**config.mk**
```make
export PLATFORM = ihp-sg13g2
export DESIGN_NAME = pipe_hazard_ctrl_flat
export DESIGN_NICKNAME = d
export VERILOG_FILES = /design/src/rtl/pipe_hazard_ctrl_if.sv /design/src/rtl/pipe_hazard_ctrl.sv /design/src/flat_wrapper.sv
export SDC_FILE = /design/constraint.sdc
export NUM_CORES = 1
export LEC_CHECK = 0
export BUFFER_PORTS_ARGS = -buffer_cell sg13g2_buf_2
export CAP_MARGIN = 30
export CORE_AREA = 20 20 83 86
export DETAILED_ROUTE_END_ITERATION = 10
export DIE_AREA = 0 0 103 106
export SETUP_SLACK_MARGIN = 0.3
export SLEW_MARGIN = 40
export SYNTH_ARGS = -nofsm -noshare
export SYNTH_HDL_FRONTEND = slang
export SYNTH_SLANG_ARGS = --single-unit
```
**constraint.sdc**
```tcl
create_clock -name clk -period 0.8 [get_ports clk]
set_input_delay 0 -clock clk [delete_from_list [all_inputs] [get_ports clk]]
set_output_delay 0 -clock clk [all_outputs]
set_load 0.1 [all_outputs]
```
**src/rtl/pipe_hazard_ctrl_if.sv**
```systemverilog
// Hazard-control bundle between the pipeline datapath (master) and pipe_hazard_ctrl (slave).
// stall_cnt is present only when HAZ_PERF_CNT_EN is defined.
interface pipe_hazard_ctrl_if;
  logic [4:0]  id_Rn;
  logic [4:0]  id_Rm;
  logic        id_use_Rn;
  logic        id_use_Rm;
  logic        ex_mem_read;
  logic [4:0]  ex_Rd;
  logic        mem_req;
  logic        mem_ready;
  logic        br_taken;
  logic        pc_en;
  logic        ifid_en;
  logic        idex_en;
  logic        exmem_en;
  logic        ifid_flush;
  logic        idex_flush;
  logic        exmem_flush;
  logic        memwb_bubble;
  logic        mem_err;
`ifdef HAZ_PERF_CNT_EN
  logic [31:0] stall_cnt;
`endif

  modport master (
    output id_Rn, id_Rm, id_use_Rn, id_use_Rm, ex_mem_read, ex_Rd,
           mem_req, mem_ready, br_taken,
    input  pc_en, ifid_en, idex_en, exmem_en,
           ifid_flush, idex_flush, exmem_flush, memwb_bubble, mem_err
`ifdef HAZ_PERF_CNT_EN
    , input stall_cnt
`endif
  );

  modport slave (
    input  id_Rn, id_Rm, id_use_Rn, id_use_Rm, ex_mem_read, ex_Rd,
           mem_req, mem_ready, br_taken,
    output pc_en, ifid_en, idex_en, exmem_en,
           ifid_flush, idex_flush, exmem_flush, memwb_bubble, mem_err
`ifdef HAZ_PERF_CNT_EN
    , output stall_cnt
`endif
  );
endinterface

```
**src/rtl/pipe_hazard_ctrl.sv**
```systemverilog
// 5-stage pipeline sequencing controller: load-use interlock, branch flush, bounded memory wait.
// Optional stall-cycle counter enabled by the HAZ_PERF_CNT_EN macro.
module pipe_hazard_ctrl #(
  parameter int MEM_TIMEOUT = 16
) (
  input logic              clk,
  input logic              rst,
  pipe_hazard_ctrl_if.slave hif
);

  typedef enum logic [1:0] {
    RUN      = 2'd0,
    MEM_WAIT = 2'd1,
    DRAIN    = 2'd2
  } state_t;

  // Control vector order: pc, ifid, idex, exmem enables, then ifid/idex/exmem flush, memwb bubble
  localparam logic [7:0] CTL_RUN    = 8'b1111_0000;
  localparam logic [7:0] CTL_FREEZE = 8'b0000_0001;
  localparam logic [7:0] CTL_BRANCH = 8'b1111_1110;
  localparam logic [7:0] CTL_LU     = 8'b0011_0100;
  localparam logic [7:0] CTL_ABORT  = 8'b1111_0011;

  state_t      state_r;
  state_t      state_nxt;
  logic [15:0] wait_cnt_r;
  logic [15:0] wait_cnt_nxt;
  logic        mem_err_r;
  logic        err_set;
  logic        lu;
  logic        mem_stall;
  logic [7:0]  ctl;

  assign lu = hif.ex_mem_read && (hif.ex_Rd != 5'd31) &&
              ((hif.id_use_Rn && (hif.ex_Rd == hif.id_Rn)) ||
               (hif.id_use_Rm && (hif.ex_Rd == hif.id_Rm)));
  assign mem_stall = hif.mem_req && !hif.mem_ready;

  // Next-state and control decode from current state and hazard inputs
  always_comb begin
    ctl          = CTL_RUN;
    state_nxt    = RUN;
    wait_cnt_nxt = 16'd0;
    err_set      = 1'b0;
    case (state_r)
      RUN, DRAIN: begin
        if (mem_stall) begin
          ctl          = CTL_FREEZE;
          state_nxt    = MEM_WAIT;
          wait_cnt_nxt = 16'd1;
        end else if (hif.br_taken) begin
          ctl       = CTL_BRANCH;
          state_nxt = (state_r == RUN) ? DRAIN : RUN;
        end else if (lu && (state_r == RUN)) begin
          ctl = CTL_LU;
        end else begin
          ctl = CTL_RUN;
        end
      end
      MEM_WAIT: begin
        if (hif.mem_ready) begin
          if (hif.br_taken) begin
            ctl       = CTL_BRANCH;
            state_nxt = DRAIN;
          end else if (lu) begin
            ctl = CTL_LU;
          end else begin
            ctl = CTL_RUN;
          end
        end else if (wait_cnt_r >= 16'(MEM_TIMEOUT)) begin
          ctl     = CTL_ABORT;
          err_set = 1'b1;
        end else begin
          ctl          = CTL_FREEZE;
          state_nxt    = MEM_WAIT;
          wait_cnt_nxt = (wait_cnt_r == 16'hFFFF) ? wait_cnt_r : wait_cnt_r + 16'd1;
        end
      end
      default: begin
        ctl       = CTL_RUN;
        state_nxt = RUN;
      end
    endcase
  end

  assign {hif.pc_en, hif.ifid_en, hif.idex_en, hif.exmem_en,
          hif.ifid_flush, hif.idex_flush, hif.exmem_flush, hif.memwb_bubble} =
         rst ? CTL_RUN : ctl;
  assign hif.mem_err = mem_err_r;

  // State, wait counter and sticky timeout flag
  always_ff @(posedge clk or posedge rst) begin
    if (rst) begin
      state_r    <= RUN;
      wait_cnt_r <= 16'd0;
      mem_err_r  <= 1'b0;
    end else begin
      state_r    <= state_nxt;
      wait_cnt_r <= wait_cnt_nxt;
      mem_err_r  <= mem_err_r | err_set;
    end
  end

`ifdef HAZ_PERF_CNT_EN
  logic [31:0] stall_cnt_r;

  // Counts cycles in which fetch is held
  always_ff @(posedge clk or posedge rst) begin
    if (rst) begin
      stall_cnt_r <= 32'd0;
    end else if (!ctl[7]) begin
      stall_cnt_r <= stall_cnt_r + 32'd1;
    end else begin
      stall_cnt_r <= stall_cnt_r;
    end
  end

  assign hif.stall_cnt = stall_cnt_r;
`endif

endmodule

```
**src/flat_wrapper.sv**
```systemverilog
// flat-port wrapper written by rule: the top's interface ports become plain ports
module pipe_hazard_ctrl_flat 
#(
  parameter int MEM_TIMEOUT = 16
)
  (clk, rst, hif_id_Rn, hif_id_Rm, hif_id_use_Rn, hif_id_use_Rm, hif_ex_mem_read, hif_ex_Rd, hif_mem_req, hif_mem_ready, hif_br_taken, hif_pc_en, hif_ifid_en, hif_idex_en, hif_exmem_en, hif_ifid_flush, hif_idex_flush, hif_exmem_flush, hif_memwb_bubble, hif_mem_err);
  pipe_hazard_ctrl_if hif_i ();
  input logic clk;
  input logic rst;
  input wire logic [$bits(hif_i.id_Rn)-1:0] hif_id_Rn;
  input wire logic [$bits(hif_i.id_Rm)-1:0] hif_id_Rm;
  input wire logic [$bits(hif_i.id_use_Rn)-1:0] hif_id_use_Rn;
  input wire logic [$bits(hif_i.id_use_Rm)-1:0] hif_id_use_Rm;
  input wire logic [$bits(hif_i.ex_mem_read)-1:0] hif_ex_mem_read;
  input wire logic [$bits(hif_i.ex_Rd)-1:0] hif_ex_Rd;
  input wire logic [$bits(hif_i.mem_req)-1:0] hif_mem_req;
  input wire logic [$bits(hif_i.mem_ready)-1:0] hif_mem_ready;
  input wire logic [$bits(hif_i.br_taken)-1:0] hif_br_taken;
  output wire logic [$bits(hif_i.pc_en)-1:0] hif_pc_en;
  output wire logic [$bits(hif_i.ifid_en)-1:0] hif_ifid_en;
  output wire logic [$bits(hif_i.idex_en)-1:0] hif_idex_en;
  output wire logic [$bits(hif_i.exmem_en)-1:0] hif_exmem_en;
  output wire logic [$bits(hif_i.ifid_flush)-1:0] hif_ifid_flush;
  output wire logic [$bits(hif_i.idex_flush)-1:0] hif_idex_flush;
  output wire logic [$bits(hif_i.exmem_flush)-1:0] hif_exmem_flush;
  output wire logic [$bits(hif_i.memwb_bubble)-1:0] hif_memwb_bubble;
  output wire logic [$bits(hif_i.mem_err)-1:0] hif_mem_err;
  assign hif_i.id_Rn = hif_id_Rn;
  assign hif_i.id_Rm = hif_id_Rm;
  assign hif_i.id_use_Rn = hif_id_use_Rn;
  assign hif_i.id_use_Rm = hif_id_use_Rm;
  assign hif_i.ex_mem_read = hif_ex_mem_read;
  assign hif_i.ex_Rd = hif_ex_Rd;
  assign hif_i.mem_req = hif_mem_req;
  assign hif_i.mem_ready = hif_mem_ready;
  assign hif_i.br_taken = hif_br_taken;
  assign hif_pc_en = hif_i.pc_en;
  assign hif_ifid_en = hif_i.ifid_en;
  assign hif_idex_en = hif_i.idex_en;
  assign hif_exmem_en = hif_i.exmem_en;
  assign hif_ifid_flush = hif_i.ifid_flush;
  assign hif_idex_flush = hif_i.idex_flush;
  assign hif_exmem_flush = hif_i.exmem_flush;
  assign hif_memwb_bubble = hif_i.memwb_bubble;
  assign hif_mem_err = hif_i.mem_err;
  pipe_hazard_ctrl #(.MEM_TIMEOUT(MEM_TIMEOUT)) u_core (.clk(clk), .rst(rst), .hif(hif_i));
endmodule
```
==> results.md, run 1 <==
* Fin util at between 40% and 50%
* Synth cell types at 22
* Count leader, synth: xor2_1
* RR Startpoint: u_core.state_r[0]$_DFF_PP0_
* HP Class: input pin to flip-flop
* I/O pins at 32
* Share of layout cells above drive strength 1 at a little over half
* Main synth FF type: dfrbpq_1
* CTS tree: done
* Total global routing overflow at 0
* Pwr Density at just over 600 nW/um2
* Critical path launch point: hif_ex_Rd[3]
* Tcrit/Tclk final at 125%
* Syn avg cell area at 15.0 um2
* Fin nets at 142
* Area Growth Syn to Fin at 79.9%
* Critical Path End: hif_ifid_en
* Top cell type's share of synthesized area at between 40 and 50%
* Post-DP Area at 1470 um2
* Minimum clock period at 1.00 ns
* Routability cong. at roughly 0.56
* Dpl ws at -0.214 ns
* Yosys top cell by area: dfrbpq_1
* Outcome: complete, but fails checks
* Reg2reg end: u_core.wait_cnt_r[1]$_DFF_PP0_
* DRT iter0 DRCs at 31
* Die area at about 11000 um2
* First-pass GRT wire length at about 4100 um
* Failing checks: setup timing
* Peak VDD IR at between 0.004 and 0.005 V
* Fin. max-slew vios at 0
* Hold_buf cts at 0
* CP max FO at 3
* Dpl hpwl at 2310 um
* Setup_tns at -1.13 ns
* Clk slew on worst S/H paths at 0.05 ns
* Initial Utilization at about a quarter
* Wire length per cell at between 20 and 25 um
* Via count at roughly 600
* Final Hold Vio Count at 0
* RSZ-0062 raised after global routing: true
* Mapped cell area at a little under 1000 um2
* CTS Buf Count at 3
* Initial antenna violation count at 0
* Setup Crit Path Kind: input pin to output pin
* Max clock buf depth at 2
* Slew headroom at between 90% and 100%
* DRT Pass-1 Iters at 4
* Net Count, Synth at 88
* Routed wire length at slightly below 3000 um
* Synthesized flop and latch total at 8
* Worst Reg-to-Reg Cells at 5
* Antenna fix cells at 0
* R2r setup slk at ~0.020 ns
* DIE WIDTH at 103 um
* Clock sink total at 8
* Crit. End Element: output pin
* Arrival time worst endpoint at 1.00 ns
* P_leak at between 100 and 150 nW
* Max-fanout violation count at 0
* Post-route ant nets at 0
* Core area at 3770 um2
* Most frequent cells after synthesis: 9 x xor2_1, 8 x dfrbpq_1, 6 x nor2_1
* Worst endpoint required time at about 0.80 ns
* Row cnt at 16
* Power Total at approximately 1.1 mW
* Crit path launch type: input pin
* Slew @ Worst Pin at 0.177 ns
* DRC Markers at 0
* Fillers at 232
* Design Area, Final at ~1700 um2
* Clock Skews at about 0.00032 ns
* Register area share after synthesis at between 40% and 50%
* Clk Latency, worst-skew pair at approximately 0.15 ns
* # Taps at 0
* Detailed-route vias per instance at slightly above 5
* Vias in the first global route at 612
* Max Cap Viol at 0
* Yosys Warn Count at 1
* Final setup viols at 8
* Htree depth at 1
* Cell count after synthesis at 65
* Height of the die at 106 um
* Largest net degree at the start of global routing at 9
* Setup slack after layout at -0.201 ns
* Max frequency at about 1000 MHz
* Root buf cell: buf_2
* Total GRT Usage at 3.53%
* Top cells by area, synth: dfrbpq_1 40%, xor2_1 13%, xnor2_1 6.0%
* IO buf count at 31
==> cells by family after synthesis <==
logic type / synth area share (%)
xor+xnor: 19.4
buf+inv: 4.29
flops: 40.3
simple gates: 26.1
compound gates: 9.88
==> what timing repair did <==
action / CTS / global route
hold endpoints to repair: 0 / 0
setup buffers: 6 / 7
endpoints found under the setup margin: 17 / 16
pin swaps: 5 / 9
gates resized for setup: 19 / 6
==> power by group <==
part           switching [mW]  total [mW]  internal (mW)
clock network          0.0885       0.177         0.0881
registers             0.00750       0.566          0.558
logic                   0.175       0.333          0.158
==> how the worst min path moves through the flow <==
| stage | to | cells after the start | from |
|---|---|---|---|
| after floorplan | hif_exmem_flush | 1 | rst |
| after detailed placement | u_core.state_r[0]$_DFF_PP0_ | 3 | hif_mem_ready |
| final | u_core.state_r[0]$_DFF_PP0_ | 3 | hif_mem_ready |
| after global routing | u_core.state_r[0]$_DFF_PP0_ | 3 | hif_mem_ready |
| after global placement | u_core.state_r[0]$_DFF_PP0_ | 3 | hif_mem_ready |
| after CTS | u_core.state_r[0]$_DFF_PP0_ | 3 | hif_mem_ready |
==> routing by layer <==
metal   GRT usage (%)  routed length (um)  part of all wire, %  vias to the layer above
Metal3           6.06                1360                   47                       10
Metal1              -                   -                    -                      328
Metal2           8.37                1500                   52                      271
Metal5              0                   0                    0                        -
Metal4              0                  38                  1.3                        0
==> cell type report <==
cell class / instances / area (um2) / share of cell area [%]
Timing Repair Buffer: 51 / 664 / 38.0
Clock buffer: 4 / 34.5 / 1.97
Multi-Input combinational cell: 50 / 621 / 35.5
Sequential cell: 8 / 401 / 22.9
Inverter: 5 / 29.0 / 1.66
==> critical path, stage by stage <==
cell and delay (ns):
buf_2 0.08, xor2_1 0.13, nor4_2 0.16, nand3_1 0.11, a221oi_1 0.22, a22oi_1 0.10
buf_4 0.11, buf_16 0.09
==> cell usage in the layout, fill, tap and decap left out <==
cell	count
dfrbpq_2	5
buf_16	4
inv_1	4
and2_1	1
nand2_2	3
xnor2_1	4
or4_1	1
a21oi_2	2
nor2_2	6
nand2_1	2
nand3_1	3
a21oi_1	1
nor2b_1	1
dfrbpq_1	3
xor2_1	9
buf_8	5
a21o_2	1
a221oi_1	1
nor3_2	1
nor4_2	2
nand3b_1	1
buf_4	2
nand2b_1	3
inv_2	1
buf_2	28
or2_1	1
and4_2	1
buf_1	16
o21ai_1	2
a22oi_1	1
nor2b_2	2
a21o_1	1
==> per-stage QoR <==
| stage | instances | hold WS (ns) |
|---|---|---|
| after floorplan | 65 | 0.121 |
| after global placement | 101 | 0.219 |
| after detailed placement | 101 | 0.224 |
| after CTS | 111 | 0.0669 |
| after global routing | 118 | 0.0672 |
| final | 118 | 0.0677 |
==> state kept, by name, summed over array words and instances, names as in the netlist <==
name                flops
u_core.wait_cnt_r       5
u_core.state_r          2
u_core.hif.mem_err      1
(Power assumes the default switching activity.)
==> inputs of run 2 (changes only) <==
Settings changed: ABC_AREA set to 1.
==> run 2 against run 1 <==
Net effect: the flow still finishes with violations (setup timing); first-iteration DRC count grew 32%; via count grew 17%; worst setup slack better by 0.017 ns; sequential power up 2%; non-clock buffer count fell by 5; area after synthesis increased by 15%; largest power group unchanged.
==> results.md, run 2 <==
* Routed wire length at 2930 um
* Peak VDD IR at approximately 0.0059 V
* Syn avg cell area at between 10 and 15 um2
* HP Class: input pin to flip-flop
* Slew headroom at slightly above 90%
* Area Growth Syn to Fin at 71.7%
* CTS Buf Count at 3
* Reg2reg end: u_core.wait_cnt_r[3]$_DFF_PP0_
* Top cell type's share of synthesized area at a little over a third
* Clk slew on worst S/H paths at ~0.050 ns
* Setup slack after layout at -0.184 ns
* Total global routing overflow at 0
* I/O pins at 32
* Clock Skews at about 0.0043 ns
* CP max FO at 3
* Wl on Metal2 at between 1500 and 2000 um
* Minimum clock period at ~0.98 ns
* Critical-path top delay cell: dfrbpq_2
* Crit path launch type: flip-flop
* Main synth FF type: dfrbpq_1
* Initial antenna violation count at 0
* Synthesized flop and latch total at 8
* RSZ-0062 raised after global routing: true
* Mapped cell area at between 1000 and 1500 um2
* CP max stage delay at ~0.20 ns
* Total GRT Usage at 3.76%
* Finished Layout Cells at around 150
* First-pass GRT wire length at 4410 um
* Setup Crit Path Kind: flip-flop to output pin
* Dpl ws at -0.0699 ns
* Max-fanout violation count at 0
* Root buf cell: buf_2
* Critical Path, Cell by Cell: inv_2, nor3_2, inv_2, nor2_2, nor2_2, nand3_1, nand2_2, buf_16
* Max Cap Viol at 0
* Row cnt at 16
* Commonest non-fill, non-tap cell in the layout: buf_2
* Cell count after synthesis at 98
* Most frequent cells in the layout: 29 x buf_2, 17 x nand2_1, 13 x nor2_1
* Net Count, Synth at 121
* Hold Crit Depth at 4
* RR Startpoint: u_core.state_r[0]$_DFF_PP0_
* Largest net degree at the start of global routing at 7
* Worst Reg-to-Reg Cells at 9
* Register area share after synthesis at a little over a third
* Metal4 WL at about 66 um
* HP Start: hif_br_taken
* Detailed-route vias per instance at just under 5
* Post-route ant nets at 0
* Pwr Density at 619 nW/um2
* Fillers at 228
* Combinational share of power at a little over a third
* Dpl hpwl at 2450 um
* Seq pwr share at about half
* Fin. max-slew vios at 0
* Hold Crit Endpoint: u_core.state_r[1]$_DFF_PP0_
* Tcrit/Tclk final at 123%
* Via count at slightly above 700
* Power Total at between 1 and 1.5 mW
* DRT iter0 DRCs at slightly above 40
* Net Sw Frac at roughly 28%
* Max clock buf depth at 2
* Placed cells at 136
* Wire length per cell at roughly 20 um
* Yosys Warn Count at 1
* Yosys top cell by area: dfrbpq_1
* IO buf count at 31
* DRT Pass-1 Iters at 4
* Final Hold Vio Count at 0
* Top cells by area, synth: dfrbpq_1 35%, nand2_1 12%, nor2_1 12%
* Routability cong. at ~0.53
* Seq. cell area at roughly 400 um2
* DRC Markers at 0
* Setup_tns at -1.74 ns
* Worst endpoint required time at 0.80 ns
* Outcome: complete, but fails checks
* Hold_buf cts at 0
* Cell Int Power at 0.854 mW
* Vias in the first global route at approximately 700
* Net switching power at ~0.33 mW
* Initial Utilization at around 30%
* Core area at about 3800 um2
* Largest register FFs at 5
* Crit. End Element: output pin
* Most flop-heavy register: u_core.wait_cnt_r
* # Taps at 0
* Share of layout cells above drive strength 1 at approximately 50%
* CTS tree: done
* Delay-heaviest family, CP: simple AND/OR/NAND/NOR gates
* Die area at between 10000 and 15000 um2
* Critical path launch point: u_core.state_r[0]$_DFF_PP0_
* Final setup viols at 13
* Fin nets at 170
* Height of the die at roughly 110 um
* CP bufs+invs at 3
* P_leak at around 130 nW
* Clock sink total at 8
* Htree depth at 1
* Antenna fix cells at 0
* Worst hold margin at 0.149 ns
* R2r setup slk at -0.13 ns
* Most frequent cells after synthesis: 19 x nand2_1, 19 x nor2_1, 14 x inv_1
* Clock Power Share at between 10% and 20%
* Arrival time worst endpoint at 0.98 ns
* Synth cell types at 17
* DIE WIDTH at between 100 and 150 um
* Clk Latency, worst-skew pair at roughly 0.15 ns
* Failing checks: setup timing
* Multi-input gate area at about 670 um2
* Max frequency at just over 1000 MHz
* Metal3 wire length at 1210 um
* Slew @ Worst Pin at approximately 0.17 ns
-- run 2: per-stage QoR --
step                      area [um2]  utilization (%)
after detailed placement        1760             46.7
after global routing            1920             50.8
after CTS                       1870             49.6
final                           1920             50.8
after global placement          1760             46.7
after floorplan                 1190                -
-- run 2: final cells by class --
type | instances | share of cell area (%)
repair buffers | 46 | 35.9
multi-input cells | 69 | 34.8
clock buffers | 4 | 1.80
inverters | 19 | 6.72
flip-flops and latches | 8 | 20.7
-- run 2: routing by layer --
layer | track usage (%) | share of wire, % | vias up
Metal1 | - | - | 394
Metal2 | 10.0 | 56 | 305
Metal3 | 5.66 | 41 | 14
Metal4 | 0 | 2.3 | 0
Metal5 | 0 | 0 | -
-- run 2: worst min-delay path, cell delays in order --
cell and delay (ns):
buf_2 0.06, o21ai_1 0.06, buf_4 0.11, nor2_1 0.03
-- run 2: cells by family (layout without fill, tap and decap cells) --
| logic type | after synthesis | in the layout | share of synthesized area (%) |
|---|---|---|---|
| buffers and inverters | 21 | 69 | 12.0 |
| flip-flops | 8 | 8 | 35.1 |
| AND/OR/NAND/NOR | 60 | 60 | 43.6 |
| AO/OA/AOI/OAI | 5 | 5 | 4.07 |
| XOR/XNOR | 4 | 4 | 5.20 |
-- run 2: what timing repair did --
action | CTS | global route
cloned | 0 | 0
hold endpoints to repair | 0 | 0
pin swaps | 6 | 5
setup endpoints to repair | 17 | 17
resized for setup | 10 | 9
setup buffers | 4 | 2
-- run 2: worst max-delay path by stage --
stage | endpoint | slack, ns | cells after the start
after floorplan | hif_pc_en | -0.20 | 8
after global placement | hif_pc_en | -0.02 | 9
after detailed placement | hif_pc_en | -0.07 | 10
after CTS | hif_pc_en | -0.19 | 8
after global routing | hif_pc_en | -0.27 | 8
final | hif_pc_en | -0.18 | 8
-- run 2: power by group through the flow --
stage	combinational (mW)	clock [mW]	sequential (mW)
2_1_floorplan	0.207	0	0.588
3_3_place_gp	0.396	0	0.582
3_5_place_dp	0.404	0	0.583
4_1_cts	0.419	0.181	0.576
5_1_grt	0.458	0.199	0.579
6_report	0.431	0.176	0.578
==> inputs of run 3 (changes only) <==
Settings changed: CTS_BUF_LIST set to sg13g2_buf_8 sg13g2_buf_16.
==> run 3 against run 2 <==
Net effect: the run still ends with setup timing unresolved; fmax is 1.4% lower; via count is 2.0% lower; largest cell class unchanged; critical path depth is 1 higher; core utilization rose by 1.1 points; combinational power about the same; cell area up 2.1%; sequential cell count did not move; total power increased by 18%; sequential share of layout area shrank 0.61 points.
==> results.md, run 3 (same netlist as run 2, synthesis figures left out) <==
* Dpl hpwl at 2450 um
* HP Start: hif_br_taken
* Hold Crit Endpoint: u_core.state_r[1]$_DFF_PP0_
* Final Hold Vio Count at 0
* Largest register FFs at 5
* IO buf count at 31
* Arrival time worst endpoint at 1.00 ns
* Max clock buf depth at 2
* DIE WIDTH at approximately 100 um
* Most flop-heavy register: u_core.wait_cnt_r
* DRT iter0 DRCs at 28
* Max frequency at 1000 MHz
* Dpl ws at -0.0699 ns
* I/O pins at 32
* Largest net degree at the start of global routing at 7
* Htree depth at 1
* Worst Reg-to-Reg Cells at 9
* R2r setup slk at -0.11 ns
* Minimum clock period at approximately 1.0 ns
* Critical Path, Cell by Cell: inv_4, nor3_2, inv_2, buf_1, buf_1, buf_2, buf_1, a21oi_2, buf_8
* Clock sink total at 8
* Clk Latency, worst-skew pair at between 0.1 and 0.15 ns
* Fin. max-slew vios at 0
* Tcrit/Tclk final at 125%
* RSZ-0062 raised after global routing: true
* Outcome: complete, but fails checks
* Total global routing overflow at 0
* CP max stage delay at 0.19 ns
* Area Growth Syn to Fin at 75.3%
* Wire length per cell at ~20 um
* Crit. End Element: output pin
* Row cnt at 16
* HP Class: input pin to flip-flop
* Height of the die at about 110 um
* Fin util at about half
* Slew @ Worst Pin at 0.161 ns
* Commonest non-fill, non-tap cell in the layout: buf_2
* CTS tree: done
* Clk slew on worst S/H paths at about 0.02 ns
* Finished Layout Cells at between 100 and 150
* Antenna fix cells at 0
* Initial antenna violation count at 0
* Via count at 699
* Worst hold margin at roughly 0.18 ns
* Hold_buf cts at 0
* RR Startpoint: u_core.state_r[0]$_DFF_PP0_
* Multi-input gate area at 668 um2
* Post-route ant nets at 0
* Routed wire length at approximately 2900 um
* Routability cong. at 0.531
* Most frequent CP cell: buf_1
* Setup Crit Path Kind: flip-flop to output pin
* CTS Buf Count at 3
* Peak VDD IR at roughly 0.0086 V
* Critical-path top delay cell: dfrbpq_2
* Failing checks: setup timing
* Most frequent cells in the layout: 26 x buf_2, 16 x nand2_1, 14 x nor2_1
* Fillers at about 230
* Pwr Density at between 700 and 800 nW/um2
* Root buf cell: buf_8
* Share of layout cells above drive strength 1 at a little under half
* First-pass GRT wire length at ~4500 um
* Slew headroom at a little over 90%
* Clock Skews at about 0.0011 ns
* Setup slack after layout at -0.198 ns
* Worst endpoint required time at around 0.8 ns
* Max-fanout violation count at 0
* Initial Utilization at a little under 30%
* Vias in the first global route at between 700 and 800
* Core area at between 3000 and 4000 um2
* CP max FO at 2
* # Taps at 0
* Hold Crit Depth at 4
* Final setup viols at 13
* P_leak at ~130 nW
* DRC Markers at 0
* Total GRT Usage at approximately 3.8%
* DRT Pass-1 Iters at 4
* Detailed-route vias per instance at 4.76
* Max Cap Viol at 0
* Fin nets at 171
* Placed cells at 136
* Crit path launch type: flip-flop
* Die area at roughly 11000 um2
* Seq. cell area at around 390 um2
* Reg2reg end: u_core.wait_cnt_r[3]$_DFF_PP0_
[run 3: cell types whose count changed in the layout (fill, tap and decap cells not counted)]
cell / before / now
buf_2: 29 / 26
buf_4: 1 / 2
buf_8: 2 / 4
dfrbpq_1: 5 / 7
dfrbpq_2: 3 / 1
inv_1: 11 / 12
inv_2: 5 / 4
inv_4: 3 / 4
nand2_1: 17 / 16
nand2_2: 6 / 7
nor2_1: 13 / 14
nor2_2: 7 / 6
[run 3: worst max-delay path by stage]
stage / startpoint / endpoint / slack [ns]
2_1_floorplan: u_core.state_r[0]$_DFF_PP0_ / hif_pc_en / -0.20
3_3_place_gp: hif_ex_Rd[0] / hif_pc_en / -0.02
3_5_place_dp: hif_ex_Rd[3] / hif_pc_en / -0.07
4_1_cts: u_core.state_r[1]$_DFF_PP0_ / hif_pc_en / -0.15
5_1_grt: u_core.state_r[0]$_DFF_PP0_ / hif_memwb_bubble / -0.25
6_report: u_core.state_r[0]$_DFF_PP0_ / hif_memwb_bubble / -0.20
[run 3: metrics by stage]
step           instance area, um2  setup TNS, ns  power [mW]
3_3_place_gp                 1760        -0.0672       0.977
3_5_place_dp                 1760         -0.238       0.986
4_1_cts                      1910          -1.37        1.39
2_1_floorplan                1190         -0.779       0.795
6_report                     1960          -1.49        1.40
5_1_grt                      1960          -2.48        1.46
[run 3: metal layers]
layer	vias to the layer above	wire [um]	track usage, %
Metal1	395	-	-
Metal2	290	1620	10.2
Metal3	14	1240	5.76
Metal4	0	74	0
Metal5	-	0	0
[run 3: worst max-delay path, delay by kind of cell, from the launching register on]
family | cells | cell delay, ns
AND/OR/NAND/NOR | 1 | 0.10
buffers and inverters | 7 | 0.49
flip-flops | 1 | 0.19
AO/OA/AOI/OAI | 1 | 0.09
[run 3: layout make-up]
cell class              count  share of cell area [%]
inverters                  19                    6.77
multi-input cells          69                    34.1
clock buffers               3                    3.62
flip-flops and latches      8                    20.1
clock inverters             1                   0.278
repair buffers             47                    35.1
[run 3: power breakdown]
group          internal, mW  total [mW]  switching (mW)
clock                 0.279       0.393           0.113
combinational         0.198       0.430           0.232
sequential            0.569       0.581          0.0114
total                  1.05        1.40           0.357
[run 3: what timing repair did]
action,in CTS,in global routing
resized for setup,9,8
pin swaps,4,5
hold endpoints to repair,0,0
setup buffers,5,2
setup endpoints to repair,17,22
